This run uses the IHP SG13G2 PDK with a modified .lib file. The gates' delay, capacitance and power values were changed, so the results differ from those of the original IHP SG13G2. The other PDK files (.lef, .gds, wire RC) are unchanged.

File: config.mk
export PLATFORM = ihp-sg13g2
export DESIGN_NAME = riscv_dbus_arb
export DESIGN_NICKNAME = d
export VERILOG_FILES = /design/src/rtl/riscv_dbus_arb.sv
export SDC_FILE = /design/constraint.sdc
export NUM_CORES = 1
export LEC_CHECK = 0
export BUFFER_PORTS_ARGS = -buffer_cell sg13g2_buf_2
export CORE_ASPECT_RATIO = 0.75
export CORE_UTILIZATION = 35
export DETAILED_ROUTE_END_ITERATION = 8
export GPL_ROUTABILITY_DRIVEN = 0
export LIB_FILES = /design/modified/sg13g2_stdcell_typ_1p20V_25C.lib
export PLACE_DENSITY_LB_ADDON = 0.05
export SLEW_MARGIN = 20
export SYNTH_ARGS = -nofsm -noshare
export SYNTH_HDL_FRONTEND = slang
export SYNTH_SLANG_ARGS = --single-unit
File: constraint.sdc
create_clock -name clk_i -period 2.39 [get_ports clk_i]
set_input_delay 0.478 -clock clk_i [delete_from_list [all_inputs] [get_ports clk_i]]
set_output_delay 0.478 -clock clk_i [all_outputs]
set_load 0.1 [all_outputs]
File: src/rtl/riscv_dbus_arb.sv
// riscv_dbus_arb: round-robin two-master arbiter and sequencer for a single word-addressed data memory port.
// Ports: clk_i/rst_ni clock and async active-low reset; mN_* request/response channel per master
// (req/we/byte/addr/wdata in, ack/err/rdata out); mem_req_o/addr_mem_o/dat_mem_o/mem_we drive the
// memory phase; data_mem_i/dbus_ack_i return read data and phase completion.
module riscv_dbus_arb #(
  parameter int unsigned TIMEOUT = 255
) (
  input  logic        clk_i,
  input  logic        rst_ni,
  input  logic        m0_req_i,
  input  logic        m0_we_i,
  input  logic        m0_byte_i,
  input  logic [31:0] m0_addr_i,
  input  logic [31:0] m0_wdata_i,
  output logic        m0_ack_o,
  output logic        m0_err_o,
  output logic [31:0] m0_rdata_o,
  input  logic        m1_req_i,
  input  logic        m1_we_i,
  input  logic        m1_byte_i,
  input  logic [31:0] m1_addr_i,
  input  logic [31:0] m1_wdata_i,
  output logic        m1_ack_o,
  output logic        m1_err_o,
  output logic [31:0] m1_rdata_o,
  output logic        mem_req_o,
  output logic [29:0] addr_mem_o,
  output logic [31:0] dat_mem_o,
  output logic        mem_we,
  input  logic [31:0] data_mem_i,
  input  logic        dbus_ack_i
);
  typedef enum logic [2:0] {IDLE, RD, WR, RMW_RD, RMW_WR, RESP} state_t;
  localparam int CW = (TIMEOUT < 2) ? 1 : $clog2(TIMEOUT + 1);
  state_t        r_state;
  logic [CW-1:0] r_cnt;
  logic          r_gnt, r_last, r_byte, r_ack, r_err;
  logic [1:0]    r_lane;
  logic [7:0]    r_wb;
  logic [31:0]   r_rdata;
  logic          w_req, w_pick, w_we, w_byte, w_tmo;
  logic [31:0]   w_addr, w_wdata, w_merge;
  logic [7:0]    w_lane_rd;
  logic [4:0]    w_sh;
  assign w_req   = m0_req_i | m1_req_i;
  // on a tie the master not granted last wins; a lone requester always wins
  assign w_pick  = (m0_req_i & m1_req_i) ? ~r_last : m1_req_i;
  assign w_we    = w_pick ? m1_we_i    : m0_we_i;
  assign w_byte  = w_pick ? m1_byte_i  : m0_byte_i;
  assign w_addr  = w_pick ? m1_addr_i  : m0_addr_i;
  assign w_wdata = w_pick ? m1_wdata_i : m0_wdata_i;
  assign w_sh    = {r_lane, 3'b000};
  assign w_lane_rd = 8'(data_mem_i >> w_sh);
  assign w_merge = (data_mem_i & ~(32'h0000_00ff << w_sh)) | ({24'b0, r_wb} << w_sh);
  // counter value TIMEOUT-1 means this is the TIMEOUT-th phase cycle
  assign w_tmo   = (TIMEOUT != 0) && (r_cnt == CW'(TIMEOUT - 1));
  assign m0_ack_o   = r_ack & ~r_gnt;
  assign m1_ack_o   = r_ack & r_gnt;
  assign m0_err_o   = m0_ack_o & r_err;
  assign m1_err_o   = m1_ack_o & r_err;
  assign m0_rdata_o = m0_ack_o ? r_rdata : '0;
  assign m1_rdata_o = m1_ack_o ? r_rdata : '0;
  always_ff @(posedge clk_i or negedge rst_ni) begin
    if (!rst_ni) begin
      r_state    <= IDLE;
      r_cnt      <= '0;
      r_gnt      <= 1'b0;
      r_last     <= 1'b1;
      r_byte     <= 1'b0;
      r_ack      <= 1'b0;
      r_err      <= 1'b0;
      r_lane     <= '0;
      r_wb       <= '0;
      r_rdata    <= '0;
      mem_req_o  <= 1'b0;
      mem_we     <= 1'b0;
      addr_mem_o <= '0;
      dat_mem_o  <= '0;
    end else begin
      case (r_state)
        IDLE: if (w_req) begin
          r_gnt      <= w_pick;
          r_byte     <= w_byte;
          r_lane     <= w_addr[1:0];
          r_wb       <= w_wdata[7:0];
          r_cnt      <= '0;
          r_rdata    <= '0;
          r_err      <= 1'b0;
          addr_mem_o <= w_addr[31:2];
          mem_req_o  <= 1'b1;
          mem_we     <= w_we & ~w_byte;
          if (w_we & ~w_byte) dat_mem_o <= w_wdata;
          r_state    <= w_we ? (w_byte ? RMW_RD : WR) : RD;
        end
        RD, WR, RMW_RD, RMW_WR: if (dbus_ack_i) begin
          r_cnt <= '0;
          if (r_state == RMW_RD) begin
            // memory has no byte enables: write back the read word with one lane replaced
            dat_mem_o <= w_merge;
            mem_we    <= 1'b1;
            r_state   <= RMW_WR;
          end else begin
            mem_req_o <= 1'b0;
            mem_we    <= 1'b0;
            r_ack     <= 1'b1;
            r_state   <= RESP;
            if (r_state == RD) r_rdata <= r_byte ? {24'b0, w_lane_rd} : data_mem_i;
          end
        end else if (w_tmo) begin
          mem_req_o <= 1'b0;
          mem_we    <= 1'b0;
          r_ack     <= 1'b1;
          r_err     <= 1'b1;
          r_rdata   <= '0;
          r_state   <= RESP;
        end else begin
          r_cnt <= r_cnt + CW'(1);
        end
        RESP: begin
          r_ack   <= 1'b0;
          r_last  <= r_gnt;
          r_state <= IDLE;
        end
        default: r_state <= IDLE;
      endcase
    end
  end
endmodule

File: ihp-sg13g2_excerpts/config.mk
# Some lines of ihp-sg13g2/config.mk
# The design's config.mk overrides what is set with ?=.
export DONT_USE_CELLS += \
sg13g2_lgcp_1 \
sg13g2_sighold \
sg13g2_slgcp_1 \
sg13g2_dfrbp_2
export CORE_MARGIN ?= 17.5
export PLACE_DENSITY ?= 0.65
export MIN_ROUTING_LAYER    ?= Metal2
export MAX_ROUTING_LAYER    ?= Metal5
File: ihp-sg13g2_excerpts/tech.lef
# Some lines of ihp-sg13g2/lef/sg13g2_tech.lef
LAYER Metal2
  TYPE ROUTING ;
  DIRECTION VERTICAL ;
  PITCH 0.48 ;
  WIDTH 0.20 ;
END Metal2
LAYER Metal3
  TYPE ROUTING ;
  DIRECTION HORIZONTAL ;
  PITCH 0.42 ;
  WIDTH 0.20 ;
END Metal3
LAYER Metal4
  TYPE ROUTING ;
  DIRECTION VERTICAL ;
  PITCH 0.48 ;
  WIDTH 0.20 ;
END Metal4
LAYER Metal5
  TYPE ROUTING ;
  DIRECTION HORIZONTAL ;
  PITCH 0.42 ;
  WIDTH 0.20 ;
END Metal5
# Some lines of ihp-sg13g2/lef/sg13g2_stdcell.lef
SITE CoreSite
  CLASS CORE ;
  SIZE 0.48 BY 3.78 ;
END CoreSite
File: ihp-sg13g2_excerpts/setRC.tcl
# Some lines of ihp-sg13g2/setRC.tcl
# kohm/um and pF/um, for estimates until the routed wires are extracted.
set_layer_rc -layer Metal2 -resistance 2.53519E-03 -capacitance 1.69121E-04
set_layer_rc -layer Metal3 -resistance 1.54329E-03 -capacitance 1.82832E-04
set_layer_rc -layer Metal4 -resistance 6.31424E-04 -capacitance 1.66454E-04
set_layer_rc -layer Metal5 -resistance 6.84051E-04 -capacitance 8.57431E-05
set_wire_rc -signal -resistance 2.07259E-03 -capacitance 1.73072E-04
set_wire_rc -clock -resistance 2.48603E-03 -capacitance 1.44812E-04
File: ihp-sg13g2_excerpts/modified/cells.lib
/* modified .lib: these are not the original PDK's values */
/* An excerpt, not the whole library; the values are the modified ones that the flow read. Cells:
   for some kinds of gate, the type with the most instances after synthesis of run 1. Some cells of
   the worst setup path after layout of run 1 are included. Some of that path's arcs have their
   delay table, with only the index points near the path's slews and loads. The other tables are
   samples, cut to their first index points. Other cells, attributes and tables are omitted. */
/* /design/modified/sg13g2_stdcell_typ_1p20V_25C.lib (modified) */
library (sg13g2_stdcell_typ_1p20V_25C) {
  delay_model : table_lookup;
  capacitive_load_unit (1,pf);
  leakage_power_unit : "1pW";
  time_unit : "1ns";
  voltage_unit : "1V";
  input_threshold_pct_fall : 50;
  input_threshold_pct_rise : 50;
  nom_voltage : 1.2;
  output_threshold_pct_fall : 50;
  output_threshold_pct_rise : 50;
  slew_lower_threshold_pct_fall : 20;
  slew_lower_threshold_pct_rise : 20;
  slew_upper_threshold_pct_fall : 80;
  slew_upper_threshold_pct_rise : 80;
  power_lut_template (POWER_7x7ds1) {
    variable_1 : input_transition_time;
    variable_2 : total_output_net_capacitance;
  }
  lu_table_template (TIMING_DELAY_7x7ds1) {
    variable_1 : input_net_transition;
    variable_2 : total_output_net_capacitance;
  }
  power_lut_template (passive_POWER_7x1ds1) {
    variable_1 : input_transition_time;
  }
  cell (sg13g2_a221oi_1) {
    area : 14.5152;
    cell_leakage_power : 116.813;
    pin (Y) {
      direction : "output";
      function : "!((A1*A2)+(B1*B2)+C1)";
      max_capacitance : 0.3;
      timing () {
        related_pin : "A1";
        timing_sense : negative_unate;
        timing_type : combinational;
        cell_rise (TIMING_DELAY_7x7ds1) {
          index_1 ("0.0186, 0.0966, 0.174");
          index_2 ("0.001, 0.0234");
          values ( \
            "0.096111, 0.276615", \
            "0.121623, 0.30402", \
            "0.13933, 0.324678" \
          );
        }
      }
    }
    pin (A1) {
      direction : "input";
      capacitance : 0.00252157;
      rise_capacitance : 0.00250006;
      fall_capacitance : 0.00254307;
    }
    pin (A2) {
      direction : "input";
      capacitance : 0.0025521;
      rise_capacitance : 0.00259315;
      fall_capacitance : 0.00251106;
    }
    pin (B1) {
      direction : "input";
      capacitance : 0.00248585;
      rise_capacitance : 0.00247878;
      fall_capacitance : 0.00249292;
    }
    pin (B2) {
      direction : "input";
      capacitance : 0.0025675;
      rise_capacitance : 0.00262246;
      fall_capacitance : 0.00251255;
    }
    pin (C1) {
      direction : "input";
      capacitance : 0.00242752;
      rise_capacitance : 0.00249336;
      fall_capacitance : 0.00236167;
    }
  }
  cell (sg13g2_and2_1) {
    area : 9.072;
    cell_leakage_power : 122.473;
    pin (X) {
      direction : "output";
      function : "(A*B)";
      max_capacitance : 0.3;
      timing () {
        related_pin : "B";
        timing_sense : positive_unate;
        timing_type : combinational;
        cell_rise (TIMING_DELAY_7x7ds1) {
          index_1 ("0.0186, 0.0966, 0.174");
          index_2 ("0.001, 0.0234");
          values ( \
            "0.0977929, 0.192796", \
            "0.140459, 0.236551", \
            "0.169547, 0.267292" \
          );
        }
      }
      internal_power () {
        related_pin : "B";
        rise_power (POWER_7x7ds1) {
          index_1 ("0.0186, 0.0966, 0.174");
          index_2 ("0.001, 0.0234, 0.039");
          values ( \
            "0.0089793, 0.00944177, 0.00944447", \
            "0.00869601, 0.00911, 0.0092207", \
            "0.0086444, 0.0089895, 0.00902945" \
          );
        }
      }
    }
    pin (A) {
      direction : "input";
      capacitance : 0.00180522;
      rise_capacitance : 0.0018065;
      fall_capacitance : 0.00180393;
    }
    pin (B) {
      direction : "input";
      capacitance : 0.00180065;
      rise_capacitance : 0.00183854;
      fall_capacitance : 0.00176275;
    }
  }
  cell (sg13g2_and2_2) {
    area : 10.8864;
    pin (X) {
      direction : "output";
      function : "(A*B)";
      max_capacitance : 0.6;
      timing () {
        related_pin : "A";
        timing_sense : positive_unate;
        timing_type : combinational;
        cell_rise (TIMING_DELAY_7x7ds1) {
          index_1 ("0.0186, 0.0966");
          index_2 ("0.0468, 0.078");
          values ( \
            "0.220672, 0.281404", \
            "0.272012, 0.332743" \
          );
        }
      }
    }
    pin (A) {
      direction : "input";
      capacitance : 0.00180243;
      rise_capacitance : 0.00180527;
      fall_capacitance : 0.00179959;
    }
    pin (B) {
      direction : "input";
      capacitance : 0.00181279;
      rise_capacitance : 0.0018541;
      fall_capacitance : 0.00177147;
    }
  }
  cell (sg13g2_buf_2) {
    area : 9.072;
    cell_leakage_power : 121.635;
    pin (X) {
      direction : "output";
      function : "A";
      max_capacitance : 0.6;
    }
    pin (A) {
      direction : "input";
      capacitance : 0.00214779;
      rise_capacitance : 0.00218366;
      fall_capacitance : 0.00211193;
    }
  }
  cell (sg13g2_buf_8) {
    area : 23.5872;
    pin (X) {
      direction : "output";
      function : "A";
      max_capacitance : 2.4;
      timing () {
        related_pin : "A";
        timing_sense : positive_unate;
        timing_type : combinational;
        cell_rise (TIMING_DELAY_7x7ds1) {
          index_1 ("0.0186, 0.0966, 0.174");
          index_2 ("0.001, 0.1872");
          values ( \
            "0.0877165, 0.202076", \
            "0.147075, 0.263281", \
            "0.185693, 0.304982" \
          );
        }
      }
    }
    pin (A) {
      direction : "input";
      capacitance : 0.00702394;
      rise_capacitance : 0.00714126;
      fall_capacitance : 0.00690663;
    }
  }
  cell (sg13g2_dfrbpq_1) {
    area : 48.9888;
    cell_leakage_power : 347.151;
    pin (Q) {
      direction : "output";
      function : "IQ";
      max_capacitance : 0.3;
    }
    pin (CLK) {
      direction : "input";
      capacitance : 0.00285277;
      rise_capacitance : 0.00305843;
      fall_capacitance : 0.00261283;
      internal_power () {
        rise_power (passive_POWER_7x1ds1) {
          index_1 ("0.0186, 0.0966");
          values ( \
            "0.0122619, 0.0118332" \
          );
        }
      }
    }
    pin (D) {
      direction : "input";
      capacitance : 0.00146221;
      rise_capacitance : 0.00145182;
      fall_capacitance : 0.00147261;
    }
    pin (RESET_B) {
      direction : "input";
      capacitance : 0.00523926;
      rise_capacitance : 0.00524949;
      fall_capacitance : 0.00523073;
    }
    ff (IQ,IQN) {
      clear : "RESET_B'";
      clocked_on : "CLK";
      next_state : "D";
    }
  }
  cell (sg13g2_dfrbpq_2) {
    area : 50.8032;
    pin (Q) {
      direction : "output";
      function : "IQ";
      max_capacitance : 0.6;
      timing () {
        related_pin : "CLK";
        timing_sense : non_unate;
        timing_type : rising_edge;
        cell_rise (TIMING_DELAY_7x7ds1) {
          index_1 ("0.0186, 0.0966, 0.174");
          index_2 ("0.001, 0.0468, 0.078");
          values ( \
            "0.267966, 0.382792, 0.452486", \
            "0.328045, 0.442856, 0.512498", \
            "0.369144, 0.48393, 0.553506" \
          );
        }
      }
    }
    pin (CLK) {
      direction : "input";
      capacitance : 0.00286243;
      rise_capacitance : 0.00306844;
      fall_capacitance : 0.00262208;
    }
    pin (D) {
      direction : "input";
      capacitance : 0.00146598;
      rise_capacitance : 0.00145573;
      fall_capacitance : 0.00147624;
    }
    pin (RESET_B) {
      direction : "input";
      capacitance : 0.00528464;
      rise_capacitance : 0.00529531;
      fall_capacitance : 0.00527575;
    }
    ff (IQ,IQN) {
      clear : "RESET_B'";
      clocked_on : "CLK";
      next_state : "D";
    }
  }
  cell (sg13g2_inv_1) {
    area : 5.4432;
    cell_leakage_power : 48.5125;
    pin (Y) {
      direction : "output";
      function : "!(A)";
      max_capacitance : 0.3;
      timing () {
        related_pin : "A";
        timing_sense : negative_unate;
        timing_type : combinational;
        cell_rise (TIMING_DELAY_7x7ds1) {
          index_1 ("0.0186, 0.0966, 0.174");
          index_2 ("0.001, 0.0234");
          values ( \
            "0.0201534, 0.083199", \
            "0.0390367, 0.124831", \
            "0.0484701, 0.157809" \
          );
        }
      }
    }
    pin (A) {
      direction : "input";
      capacitance : 0.00243733;
      rise_capacitance : 0.00248132;
      fall_capacitance : 0.00239335;
    }
  }
  cell (sg13g2_mux2_1) {
    area : 18.144;
    cell_leakage_power : 169.974;
    pin (X) {
      direction : "output";
      function : "(!S*A0)+(S*A1)";
      max_capacitance : 0.3;
      timing () {
        related_pin : "A0";
        timing_sense : positive_unate;
        timing_type : combinational;
        cell_rise (TIMING_DELAY_7x7ds1) {
          index_1 ("0.0186, 0.0966");
          index_2 ("0.001, 0.0234");
          values ( \
            "0.118977, 0.225328", \
            "0.172459, 0.279311" \
          );
        }
      }
      internal_power () {
        related_pin : "S";
        rise_power (POWER_7x7ds1) {
          index_1 ("0.0186, 0.0966, 0.174");
          index_2 ("0.001, 0.0234, 0.039");
          values ( \
            "0.00807833, 0.00841706, 0.00844153", \
            "0.00799703, 0.00831859, 0.00837057", \
            "0.00796926, 0.00822781, 0.00828263" \
          );
        }
      }
    }
    pin (A0) {
      direction : "input";
      capacitance : 0.00205761;
      rise_capacitance : 0.00208903;
      fall_capacitance : 0.00202618;
    }
    pin (A1) {
      direction : "input";
      capacitance : 0.00213461;
      rise_capacitance : 0.00216591;
      fall_capacitance : 0.00210332;
    }
    pin (S) {
      direction : "input";
      capacitance : 0.00373723;
      rise_capacitance : 0.00377148;
      fall_capacitance : 0.00370298;
    }
  }
  cell (sg13g2_nand2_1) {
    area : 7.2576;
    cell_leakage_power : 55.247;
    pin (Y) {
      direction : "output";
      function : "!(A*B)";
      max_capacitance : 0.3;
      timing () {
        related_pin : "A";
        timing_sense : negative_unate;
        timing_type : combinational;
        cell_rise (TIMING_DELAY_7x7ds1) {
          index_1 ("0.0186, 0.0966, 0.174");
          index_2 ("0.001, 0.0234, 0.039");
          values ( \
            "0.0333955, 0.127685, 0.191241", \
            "0.0642472, 0.190384, 0.256208", \
            "0.0796436, 0.240063, 0.313748" \
          );
        }
      }
    }
    pin (A) {
      direction : "input";
      capacitance : 0.00207787;
      rise_capacitance : 0.0021079;
      fall_capacitance : 0.00204784;
    }
    pin (B) {
      direction : "input";
      capacitance : 0.00214425;
      rise_capacitance : 0.00222914;
      fall_capacitance : 0.00205934;
    }
  }
  cell (sg13g2_nor2_1) {
    area : 7.2576;
    cell_leakage_power : 85.4112;
    pin (Y) {
      direction : "output";
      function : "!(A+B)";
      max_capacitance : 0.3;
      timing () {
        related_pin : "A";
        timing_sense : negative_unate;
        timing_type : combinational;
        cell_rise (TIMING_DELAY_7x7ds1) {
          index_1 ("0.0186, 0.0966, 0.174");
          index_2 ("0.001, 0.0234, 0.039");
          values ( \
            "0.0453037, 0.18675, 0.283712", \
            "0.0708594, 0.220363, 0.317651", \
            "0.0847454, 0.249692, 0.34822" \
          );
        }
      }
    }
    pin (A) {
      direction : "input";
      capacitance : 0.0031319;
      rise_capacitance : 0.00310255;
      fall_capacitance : 0.00316126;
    }
    pin (B) {
      direction : "input";
      capacitance : 0.00300663;
      rise_capacitance : 0.00308255;
      fall_capacitance : 0.0029307;
    }
  }
  cell (sg13g2_o21ai_1) {
    area : 9.072;
    cell_leakage_power : 86.1152;
    pin (Y) {
      direction : "output";
      function : "!((A1+A2)*B1)";
      max_capacitance : 0.3;
      timing () {
        related_pin : "A1";
        timing_sense : negative_unate;
        timing_type : combinational;
        cell_rise (TIMING_DELAY_7x7ds1) {
          index_1 ("0.0186, 0.0966, 0.174");
          index_2 ("0.001, 0.0234, 0.039");
          values ( \
            "0.0655047, 0.219154, 0.324364", \
            "0.0934413, 0.250911, 0.356399", \
            "0.111606, 0.27809, 0.383963" \
          );
        }
      }
    }
    pin (A1) {
      direction : "input";
      capacitance : 0.00310183;
      rise_capacitance : 0.00318705;
      fall_capacitance : 0.00301661;
    }
    pin (A2) {
      direction : "input";
      capacitance : 0.00307335;
      rise_capacitance : 0.00324534;
      fall_capacitance : 0.00290137;
    }
    pin (B1) {
      direction : "input";
      capacitance : 0.00295286;
      rise_capacitance : 0.00303565;
      fall_capacitance : 0.00287007;
    }
  }
  cell (sg13g2_or2_1) {
    area : 9.072;
    cell_leakage_power : 132.129;
    pin (X) {
      direction : "output";
      function : "(A+B)";
      max_capacitance : 0.3;
      timing () {
        related_pin : "A";
        timing_sense : positive_unate;
        timing_type : combinational;
        cell_rise (TIMING_DELAY_7x7ds1) {
          index_1 ("0.0186, 0.0966, 0.174");
          index_2 ("0.001, 0.0234");
          values ( \
            "0.0772224, 0.167607", \
            "0.128137, 0.219238", \
            "0.160971, 0.253264" \
          );
        }
      }
    }
    pin (A) {
      direction : "input";
      capacitance : 0.0021725;
      rise_capacitance : 0.00216418;
      fall_capacitance : 0.00218081;
    }
    pin (B) {
      direction : "input";
      capacitance : 0.00202147;
      rise_capacitance : 0.00206708;
      fall_capacitance : 0.00197584;
    }
  }
  cell (sg13g2_xnor2_1) {
    area : 14.5152;
    cell_leakage_power : 192.819;
    pin (Y) {
      direction : "output";
      function : "!(A^B)";
      max_capacitance : 0.3;
      timing () {
        related_pin : "A";
        timing_sense : non_unate;
        timing_type : combinational;
        cell_rise (TIMING_DELAY_7x7ds1) {
          index_1 ("0.0186, 0.0966");
          index_2 ("0.001, 0.0234");
          values ( \
            "0.0467806, 0.160317", \
            "0.0704665, 0.187981" \
          );
        }
      }
    }
    pin (A) {
      direction : "input";
      capacitance : 0.00460987;
      rise_capacitance : 0.00463708;
      fall_capacitance : 0.00458265;
    }
    pin (B) {
      direction : "input";
      capacitance : 0.00417241;
      rise_capacitance : 0.00418988;
      fall_capacitance : 0.00415495;
    }
  }
}
The following results are with the modified .lib, not the original.
* Cells and area after synthesis of run 1, for the excerpt's cell types
** Instances and area
- mux2_1 :: count 229, area 4155.0 µm²
- dfrbpq_1 :: count 122, area 5976.6 µm²
- and2_1 :: count 94, area 852.8 µm²
- o21ai_1 :: count 29, area 263.1 µm²
- nand2_1 :: count 26, area 188.7 µm²
- buf_2 :: count 22, area 199.6 µm²
- nor2_1 :: count 22, area 159.7 µm²
- inv_1 :: count 16, area 87.1 µm²
- a221oi_1 :: count 8, area 116.1 µm²
- xnor2_1 :: count 7, area 101.6 µm²
- buf_8 :: count 6, area 141.5 µm²
- or2_1 :: count 2, area 18.1 µm²
- other types (19) :: count 78, area 847.2 µm²
- all cells :: count 661, area 13107.1 µm²

* Cell delays on the worst setup path of the routed design of run 1
Extracted parasitics: loads include the wires, and delays are computed at the effective capacitance, not at the whole load.
** Start of the path
- Path kind :: reg2out
- Launch clock arrival :: 0.5768 ns
** Arc by arc
- dfrbpq_2 :: pins CLK to Q, edge in and out rise to rise, wire delay to the input 0.0000 ns, input transition 0.0373 ns, fanout 3, load capacitance 0.0160 pF, arc delay 0.3198 ns
- and2_2 :: pins A to X, edge in and out rise to rise, wire delay to the input 0.0004 ns, input transition 0.0726 ns, fanout 7, load capacitance 0.0485 pF, arc delay 0.2585 ns
- buf_8 :: pins A to X, edge in and out rise to rise, wire delay to the input 0.0023 ns, input transition 0.1513 ns, fanout 8, load capacitance 0.0373 pF, arc delay 0.1972 ns
- buf_8 :: pins A to X, edge in and out rise to rise, wire delay to the input 0.0010 ns, input transition 0.0576 ns, fanout 3, load capacitance 0.0084 pF, arc delay 0.1220 ns
- and2_1 :: pins B to X, edge in and out rise to rise, wire delay to the input 0.0000 ns, input transition 0.0310 ns, fanout 1, load capacitance 0.0129 pF, arc delay 0.1549 ns
- buf_8 :: pins A to X, edge in and out rise to rise, wire delay to the input 0.0002 ns, input transition 0.0892 ns, fanout 1, load capacitance 0.1068 pF, arc delay 0.2057 ns
** At the end point
- Arrival time :: 1.8413 ns
- Required time :: 1.9120 ns
- Path slack :: 0.0707 ns

The following results are with the modified .lib, not the original.
==> impl_metrics.json, run 1 <==
{
  "hold_buffers": 0,
  "crit_fanout": 8,
  "route.metal3.wl_mm": 17.5,
  "dr_wl_metal4_um": 378,
  "yosys.cell_types.count": 31,
  "period_share_pct": 97.0,
  "nets": 1217,
  "dieArea_um2": 52400,
  "portBuffers": 300,
  "fmax_ghz": 0.431,
  "area_growth_pct": 39.1,
  "max_cap_violations": 0,
  "clockRootBuffer": "buf_8",
  "vias": 6039,
  "clkTransAtPathRegs_ps": 40,
  "postLayoutCoreUtil_pct": 50.4,
  "drv_fanout": 1,
  "fin_skew_ps": 7.57,
  "status": "finished with violations",
  "numCtsBuffers": 49,
  "post-route-min-period_ps": 2320,
  "grt_overflow_total": 0,
  "crit_type": "flip-flop to output pin",
  "ioPinCount": 301,
  "report.final.slew_viol_count": 0,
  "die-height_um": 203,
  "taps": 0,
  "yosys_warnings": 1,
  "report.final.setup_viol": 0,
  "swShare_pct": 36.6,
  "violations": "max-fanout violations",
  "final_cell_area_um2": 18200,
  "p_leak_nw": 1270,
  "reg2reg_slack_ps": 230,
  "antenna_found_initial": 0,
  "insertedDiodeCount": 0,
  "worstHoldStart": "dbus_ack_i",
  "fin_tns_setup_ps": 0,
  "start_util_pct": 36.2,
  "yosys-top-cells-area": "dfrbpq_1 46%, mux2_1 32%, and2_1 6.5%, o21ai_1 2.0%, buf_2 1.5%",
  "slew_headroom_pct": 81.4,
  "yosysTopAreaCell": "dfrbpq_1",
  "worstReg2RegStart": "r_state[1]",
  "synth_area_um2": 13100,
  "syn_avg_cell_area_um2": 19.8,
  "cp_data_required_time_ps": 1910,
  "rsz0062_at_grt": "yes",
  "cts_buffer_depth": 3,
  "tightestPinTransition_ps": 465,
  "grt_usage_pct": 9.05,
  "critPathLaunchType": "flip-flop",
  "p_comb_share_pct": 45.3,
  "crit_path_start": "r_gnt",
  "via_per_inst": 5.74,
  "intPower_mw": 8.98,
  "drt-metal2-wl_mm": 19.3,
  "first_iter_violations": 219,
  "post_drt_wl_per_cell_um": 35.5,
  "power.switching_mw": 5.18,
  "synth_seq_cells": 122,
  "drtPass1Iterations": 5,
  "core_area_um2": 36200,
  "dpl_cell_area_um2": 15800,
  "grt_pass1_vias": 6721,
  "clk_latency_ps": 580,
  "h-tree-depth": 5,
  "peakVddDrop_uv": 5770,
  "critPathCaptureType": "output pin",
  "synth_cells": 661,
  "pwr-share-seq_pct": 34.9,
  "power.share.clock_pct": 19.8,
  "dp_hpwl_mm": 30.9,
  "ant_nets": 0,
  "hold_violations": 0,
  "cp.arrival_ps": 1840,
  "num_rows": 43,
  "die_w_um": 258,
  "wirelength_mm": 37.3,
  "synth_top_area_share_pct": 45.6,
  "highest_layer": "Metal5",
  "grt_max_degree": 17,
  "grt_first_pass_wirelength_mm": 52.9,
  "powerDensity_nw_per_um2": 776,
  "drive_above_1_share_pct": 36.8,
  "fillers": 2045,
  "synth_fp_nets": 830,
  "yosysSeqAreaShare_pct": 45.6,
  "cts_tree": "done",
  "drc": 0,
  "worstHoldPathType": "input pin to flip-flop",
  "clock_sinks": 122
}
## cell usage in the layout, fill, tap and decap left out, types with 11 or more instances in the layout
cell	instances
nor2_1	21
buf_1	69
mux2_1	229
buf_4	21
buf_16	17
dfrbpq_1	121
o21ai_1	29
buf_8	79
and2_1	93
inv_1	16
buf_2	262
nand3_1	11
nand2_1	26
## final timing paths
kind / end / depth (start not counted)
setup / recovery: m1_rdata_o[15] / 5
hold / removal: r_state[2] / 3
setup reg to reg: dat_mem_o[11] / 5
hold reg to reg: r_last / 2
max in group asynchronous: addr_mem_o[4] / 3
min in group asynchronous: r_rdata[2] / 2
## area by class of cell
class | count | area, µm² | share of cell area [%]
inverter | 16 | 87.1 | 0.478
sequential | 122 | 5980 | 32.8
multi-input combinational | 466 | 6350 | 34.8
clock buffer | 55 | 1590 | 8.73
timing repair buffer | 393 | 4230 | 23.2
## repair_timing
item / 4_1_cts / 5_1_grt
cloned: 0 / 0
gates resized for setup: 74 / 44
hold endpoints to repair: 0 / 0
setup buffers: 2 / 0
setup endpoints to repair: 59 / 53
pin swaps: 1 / 1
## metal layers
layer	vias up	global-route usage, %
Metal1	3153	-
Metal2	2812	20.8
Metal3	70	15.7
Metal4	4	0
Metal5	-	0.0798
## state kept, by name, indices dropped and copies added (netlist names)
signal,cells
mem_we,1
r_gnt,1
r_ack,1
r_last,1
r_lane,2
mem_req_o,1
r_wb,8
dat_mem_o,32
r_byte,1
r_state,3
r_cnt,8
r_err,1
addr_mem_o,30
r_rdata,32
## critical path: stages, from the launching register on
cell and delay [ps]:
dfrbpq_2 320, and2_2 260, buf_8 200, buf_8 120, and2_1 150, buf_8 210
## power by group through the flow
| stage | clock network [mW] | registers [mW] | logic (mW) |
|---|---|---|---|
| 6_report | 2.81 | 4.94 | 6.41 |
| 4_1_cts | 2.83 | 4.95 | 6.29 |
| 2_1_floorplan | 0 | 6.61 | 3.26 |
| 3_3_place_gp | 0 | 4.97 | 6.06 |
| 3_5_place_dp | 0 | 4.99 | 6.09 |
| 5_1_grt | 2.94 | 5.03 | 6.75 |
## cell families (layout without fill, tap and decap cells)
group | Yosys count | after routing | synth area share (%)
buffers and inverters | 73 | 464 | 5.97
DFF | 122 | 122 | 45.6
xor gates and xnor gates | 7 | 7 | 0.775
muxes | 229 | 229 | 31.7
and+or+nand+nor | 184 | 184 | 12.4
AOI/OAI and AO/OA | 46 | 46 | 3.60
## synth_stat cells
master    number
mux2_1       229
dfrbpq_1     122
and2_1        94
o21ai_1       29
nand2_1       26
buf_1         22
buf_2         22
nor2_1        22
inv_1         16
nand3_1       11
nand2b_1       9
a221oi_1       8
xnor2_1        7
buf_8          6
nor2b_1        6
nor3_1         5
a21oi_1        4
a22oi_1        4
buf_4          4
buf_16         3
or2_1          2
a21o_1         1
nand2_2        1
nand3b_1       1
nand4_1        1
nor2_2         1
nor2b_2        1
nor3_2         1
nor4_1         1
nor4_2         1
or3_1          1
## through the flow
step                      instances  setup WS, ps  total power [mW]  hold WS [ps]
after floorplan                 661          24.3              9.88           384
after global placement          995          69.3              11.0           421
after detailed placement        995         -11.6              11.1           429
after CTS                      1052          1.55              14.1           255
after global routing           1052         -88.4              14.7           259
final                          1052          70.7              14.2           289
(Power assumes the default switching activity.)
==> inputs of run 2 (changes only) <==
--- a/config.mk
+++ b/config.mk
@@ -5,9 +5,11 @@
 export SDC_FILE = /design/constraint.sdc
 export NUM_CORES = 1
 export LEC_CHECK = 0
+export ABC_AREA = 1
 export BUFFER_PORTS_ARGS = -buffer_cell sg13g2_buf_2
 export CORE_ASPECT_RATIO = 0.75
 export CORE_UTILIZATION = 35
+export CTS_CLUSTER_DIAMETER = 40
 export DETAILED_ROUTE_END_ITERATION = 8
 export GPL_ROUTABILITY_DRIVEN = 0
 export LIB_FILES = /design/modified/sg13g2_stdcell_typ_1p20V_25C.lib
==> constraint.sdc (replaced) <==
create_clock -name clk_i -period 2.6 [get_ports clk_i]
set_input_delay 0.52 -clock clk_i [delete_from_list [all_inputs] [get_ports clk_i]]
set_output_delay 0.52 -clock clk_i [all_outputs]
set_load 0.1 [all_outputs]
The following results are with the modified .lib, not the original.
==> run 2 against run 1 <==
The flow still finishes with violations (max-fanout violations). Critical path type unchanged. Cell area is 2.3% lower. Highest routed layer is now Metal4. Combinational power increased by 9.7%. Clock power fell by 8.2%.
==> impl_metrics.json, run 2 <==
{
  "status": "finished with violations",
  "violations": "max-fanout violations",
  "yosysSeqAreaShare_pct": 45.9,
  "hold_violations": 0,
  "via_per_inst": 5.64,
  "core_area_um2": 36100,
  "post-route-min-period_ps": 2420,
  "tightestPinTransition_ps": 424,
  "report.final.setup_viol": 0,
  "p_comb_share_pct": 49.5,
  "synthTopCellsByCount": "251 x a21oi_1, 167 x nor2_1, 133 x inv_1, 122 x dfrbpq_1, 82 x nand2_1",
  "start_util_pct": 36.1,
  "grt_usage_pct": 10.2,
  "vias": 7772,
  "critPathLaunchType": "flip-flop",
  "critPathCaptureType": "output pin",
  "crit_type": "flip-flop to output pin",
  "p_leak_nw": 1240,
  "grt_max_degree": 17,
  "cts_tree": "done",
  "max_cap_violations": 0,
  "clockRootBuffer": "buf_8",
  "peakVddDrop_uv": 11800,
  "powerDensity_nw_per_um2": 796,
  "clk_latency_ps": 590,
  "synth_fp_nets": 1143,
  "synth_top_area_share_pct": 45.9,
  "yosysTopAreaCell": "dfrbpq_1",
  "ant_nets": 0,
  "synth_cells": 974,
  "route.metal3.wl_mm": 20.1,
  "intPower_mw": 7.88,
  "synth_area_um2": 13000,
  "cts_buffer_depth": 3,
  "finalNonFillerCells": 1379,
  "taps": 0,
  "worstHoldPathType": "input pin to flip-flop",
  "final_cell_area_um2": 17800,
  "power.share.clock_pct": 18.2,
  "power.switching_mw": 6.31,
  "ys.flop_type": "dfrbpq_1",
  "drtPass1Iterations": 4,
  "postCtsSetupBuffers": 0,
  "power.total_mw": 14.2,
  "yosys_warnings": 1,
  "cp.arrival_ps": 1900,
  "numCtsBuffers": 49,
  "pre_cts_ws_ps": 205,
  "area_growth_pct": 36.8,
  "report.final.slew_viol_count": 0,
  "grt_first_pass_wirelength_mm": 60.0,
  "die_w_um": 258,
  "nets": 1544,
  "layout_setup_ws_ps": 179,
  "drc": 0,
  "crit_fanout": 8,
  "fmax_ghz": 0.413,
  "synth_compound_area_share_pct": 25.9,
  "postLayoutCoreUtil_pct": 49.3,
  "swShare_pct": 44.5,
  "drv_fanout": 1,
  "post_drt_wl_per_cell_um": 30.0,
  "final_common_cell": "buf_2",
  "yosys.area_share.simple_pct": 17.0,
  "ioPinCount": 301,
  "highest_layer": "Metal4",
  "syn_avg_cell_area_um2": 13.4,
  "synth.area.mux_share_pct": 0,
  "period_share_pct": 93.1,
  "slew_headroom_pct": 83.1,
  "drt-metal2-wl_mm": 20.6,
  "portBuffers": 300,
  "dieArea_um2": 52100,
  "grt_pass1_vias": 8388,
  "clock_sinks": 122,
  "wirelength_mm": 41.3,
  "fin_skew_ps": 9.96,
  "dp_hpwl_mm": 33.9,
  "reg_top3": "dat_mem_o: 32 flops, r_rdata: 32 flops, addr_mem_o: 30 flops",
  "synthMostInstantiatedCell": "a21oi_1",
  "cp_data_required_time_ps": 2080,
  "insertedDiodeCount": 0,
  "hold_ws_ps": 173,
  "die-height_um": 202,
  "antenna_found_initial": 0,
  "synth_seq_cells": 122,
  "grt_overflow_total": 0,
  "yosys.cell_types.count": 26,
  "synth_comb_area_leader": "compound AO/OA/AOI/OAI gates",
  "fin_tns_setup_ps": 0,
  "drive_above_1_share_pct": 28.6,
  "placed_cells": 1324,
  "clkTransAtPathRegs_ps": 40,
  "final_cell_mix": "290 x buf_2, 251 x a21oi_1, 160 x nor2_1, 131 x inv_1, 121 x dfrbpq_1",
  "first_iter_violations": 352,
  "rsz0062_at_grt": "yes",
  "hold_buffers": 0,
  "pwr-share-seq_pct": 32.3,
  "dr_wl_metal4_um": 617,
  "num_rows": 43,
  "dpl_cell_area_um2": 16000,
  "synth-xor-area-share_pct": 0.223,
  "h-tree-depth": 5,
  "yosys-top-cells-area": "dfrbpq_1 46%, a21oi_1 17%, nor2_1 9.3%, inv_1 5.6%, nand2_1 4.6%"
}
==> run 2: cell types whose count changed in the layout (fill, tap and decap cells not counted), moves of 11 or more <==
| cell | delta |
|---|---|
| a21oi_1 | +247 |
| mux2_1 | -229 |
| nor2_1 | +139 |
| inv_1 | +115 |
| and2_1 | -85 |
| nand2_1 | +56 |
| a22oi_1 | +45 |
| buf_1 | +43 |
| buf_8 | -31 |
| buf_2 | +28 |
| a21oi_2 | +11 |
| buf_4 | -11 |
==> run 2: cell families after synthesis <==
kind of cell,count (synthesis)
DFF,122
AOI/OAI and AO/OA,352
xor gates and xnor gates,2
buffers and inverters,206
and+or+nand+nor,292
==> run 2: worst max-delay path: stages, from the launching register on <==
cell      delay, ps
dfrbpq_2        320
nor2_1          120
inv_2           120
buf_1           270
nor2_1          110
buf_2           380
==> run 2: cell type report <==
| class | instances | area, µm² |
|---|---|---|
| Multi-Input combinational cell | 646 | 5640 |
| Sequential cell | 122 | 5980 |
| Fill cell | 2241 | 18300 |
| Timing Repair Buffer | 421 | 3860 |
| Inverter | 135 | 746 |
| Clock buffer | 55 | 1590 |
==> run 2: power groups by stage <==
stage | clock network [mW] | logic (mW) | registers [mW]
final | 2.58 | 7.03 | 4.58
after global placement | 0 | 6.84 | 4.63
after floorplan | 0 | 3.76 | 6.11
after global routing | 2.71 | 7.57 | 4.65
after CTS | 2.60 | 6.99 | 4.59
after detailed placement | 0 | 6.87 | 4.61
==> run 2: timing repair <==
item | 4_1_cts | 5_1_grt
setup endpoints to repair | 14 | 44
gates cloned | 0 | 0
gates resized for setup | 29 | 11
hold endpoints to repair | 0 | 0
==> run 2: final timing paths <==
check / endpoint / slack, ps / startpoint / depth (start not counted)
hold / removal: addr_mem_o[27] / 170 / m0_addr_i[29] / 3
hold reg to reg: r_rdata[22] / 400 / r_rdata[22] / 2
max in group asynchronous: dat_mem_o[15] / 1330 / rst_ni / 3
min in group asynchronous: dat_mem_o[27] / 580 / rst_ni / 2
setup reg to reg: r_rdata[4] / 520 / r_state[1] / 10
setup / recovery: m0_rdata_o[7] / 180 / r_gnt / 5
==> run 2: routing by layer <==
layer,track usage (%),up-vias
Metal5,0,-
Metal1,-,4087
Metal2,23.1,3585
Metal3,18.2,100
Metal4,0.0489,0
==> inputs of run 3 (changes only) <==
--- a/config.mk
+++ b/config.mk
@@ -10,8 +10,10 @@
 export CORE_ASPECT_RATIO = 0.75
 export CORE_UTILIZATION = 35
 export CTS_CLUSTER_DIAMETER = 40
+export CTS_CLUSTER_SIZE = 5
 export DETAILED_ROUTE_END_ITERATION = 8
-export GPL_ROUTABILITY_DRIVEN = 0
+export GPL_ROUTABILITY_DRIVEN = 1
+export GPL_TIMING_DRIVEN = 0
 export LIB_FILES = /design/modified/sg13g2_stdcell_typ_1p20V_25C.lib
 export PLACE_DENSITY_LB_ADDON = 0.05
 export SLEW_MARGIN = 20
The following results are with the modified .lib, not the original.
==> run 3 against run 2 <==
The run still ends with max-fanout violations unresolved. First-iteration DRC count rose by 24%. Die area did not move. Utilization rose by 2.5 points. Worst hold slack better by 4.6 ps. Clock-buffer cell count unchanged. Routed wire length increased by 6.3%. Global-route usage up 0.53 points. Total power increased by 5.0%. Largest cell class unchanged. Largest power group unchanged.
==> impl_metrics.json, run 3 (same netlist as run 2, synthesis figures left out) <==
{
  "antenna_found_initial": 0,
  "via_per_inst": 5.63,
  "final_common_cell": "buf_2",
  "worstHoldPathType": "input pin to flip-flop",
  "p_leak_nw": 1190,
  "routabilityCongestion": 0.590,
  "wirelength_mm": 43.9,
  "tightestPinTransition_ps": 410,
  "crit_path_start": "r_gnt",
  "portBuffers": 300,
  "violations": "max-fanout violations",
  "grt_pass1_vias": 8377,
  "numCtsBuffers": 49,
  "drc": 0,
  "critPathLaunchType": "flip-flop",
  "slew_headroom_pct": 83.6,
  "peakVddDrop_uv": 33600,
  "ant_nets": 0,
  "post-route-min-period_ps": 2470,
  "postCtsSetupBuffers": 0,
  "reg2reg_slack_ps": 210,
  "power.total_mw": 14.9,
  "cp_data_required_time_ps": 2080,
  "area_growth_pct": 43.6,
  "period_share_pct": 95.1,
  "status": "finished with violations",
  "grt_usage_pct": 10.8,
  "fmax_ghz": 0.405,
  "report.final.setup_viol": 0,
  "cp_cell_sequence": "inv_1 -> nor2_1 -> inv_1 -> buf_1 -> buf_4 -> nor2_1 -> buf_8",
  "report.final.slew_viol_count": 0,
  "die-height_um": 202,
  "dpl_cell_area_um2": 16400,
  "ff_latch_area_um2": 5980,
  "final_cell_mix": "285 x buf_2, 251 x a21oi_1, 161 x nor2_1, 133 x inv_1, 121 x dfrbpq_1",
  "fillers": 2202,
  "clk_latency_ps": 580,
  "crit_type": "flip-flop to output pin",
  "ioPinCount": 301,
  "fin_skew_ps": 6.20,
  "reg_top3": "dat_mem_o: 32 flops, r_rdata: 32 flops, addr_mem_o: 30 flops",
  "start_util_pct": 36.1,
  "taps": 0,
  "cp.arrival_ps": 1950,
  "post_drt_wl_per_cell_um": 31.1,
  "hold_violations": 0,
  "powerDensity_nw_per_um2": 796,
  "clockRootBuffer": "buf_8",
  "clkTransAtPathRegs_ps": 40,
  "grt_first_pass_wirelength_mm": 62.4,
  "cp_slowest_cell": "dfrbpq_2",
  "pre_cts_ws_ps": -432,
  "drtPass1Iterations": 4,
  "die_w_um": 258,
  "slowest_delay_ps": 350,
  "final_cell_area_um2": 18700,
  "max_cap_violations": 0,
  "cts_tree": "done",
  "crit_fanout": 8,
  "drv_fanout": 1,
  "multi_input_area_um2": 5640,
  "h-tree-depth": 5,
  "nets": 1578,
  "insertedDiodeCount": 0,
  "dp_hpwl_mm": 35.9,
  "critPathCaptureType": "output pin",
  "worstHoldStart": "m1_addr_i[9]",
  "grt_max_degree": 17,
  "clock_sinks": 122,
  "layout_setup_ws_ps": 128,
  "dieArea_um2": 52100,
  "worstReg2RegStart": "r_state[1]",
  "drive_above_1_share_pct": 30.6,
  "cts_buffer_depth": 3,
  "core_area_um2": 36100,
  "postLayoutCoreUtil_pct": 51.8,
  "num_rows": 43,
  "vias": 7956,
  "first_iter_violations": 437,
  "grt_overflow_total": 0
}
[run 3: changes by cell type in the layout (fill, tap and decap cells not counted), moves of 2 or more]
cell   change
buf_2      -5
inv_2      -2
buf_1      -8
buf_8     +36
inv_1      +2
buf_4     +11
[run 3: area by class of cell]
class | instances | share of cell area (%)
plain buffers | 71 | 3.69
clock buffers | 55 | 8.50
inverters | 135 | 3.97
multi-input cells | 646 | 30.1
flip-flops and latches | 122 | 31.9
repair buffers | 384 | 21.7
[run 3: timing repair]
action | CTS | global route
setup endpoints to repair | 96 | 98
resized for setup | 94 | 25
hold buffers | 0 | 0
[run 3: worst paths after layout]
kind	to	cells after the start
worst max-delay path	m1_rdata_o[8]	7
worst min-delay path	addr_mem_o[7]	3
worst max register to register	r_rdata[21]	13
worst min register to register	dat_mem_o[26]	2
max in group asynchronous	addr_mem_o[10]	5
min in group asynchronous	r_rdata[9]	3
[run 3: layer usage]
metal / wire length, µm / track usage (%) / vias up
Metal5: 35 / 0 / -
Metal4: 739 / 0 / 5
Metal3: 21400 / 19.4 / 134
Metal2: 21700 / 24.0 / 3650
Metal1: - / - / 4167
[run 3: power by group]
part           internal [mW]  switching [mW]
combinational           2.23            5.55
sequential              4.27           0.268
clock                   1.89           0.686
[run 3: metrics by stage]
stage | hold slack (ps) | setup TNS [ps] | cells
global route | 128 | -40.7 | 1413
floorplan | 367 | -8390 | 974
CTS | 151 | 0 | 1413
finish | 178 | 0 | 1413
global placement | 378 | -131500 | 1274
detailed placement | 382 | -15030 | 1358
[run 3: critical path: cells and delay by family, from the launching register on]
kind	cells	cell delay (ps)
buffers and inverters	5	790
AND/OR/NAND/NOR	2	240
flip-flops	1	350
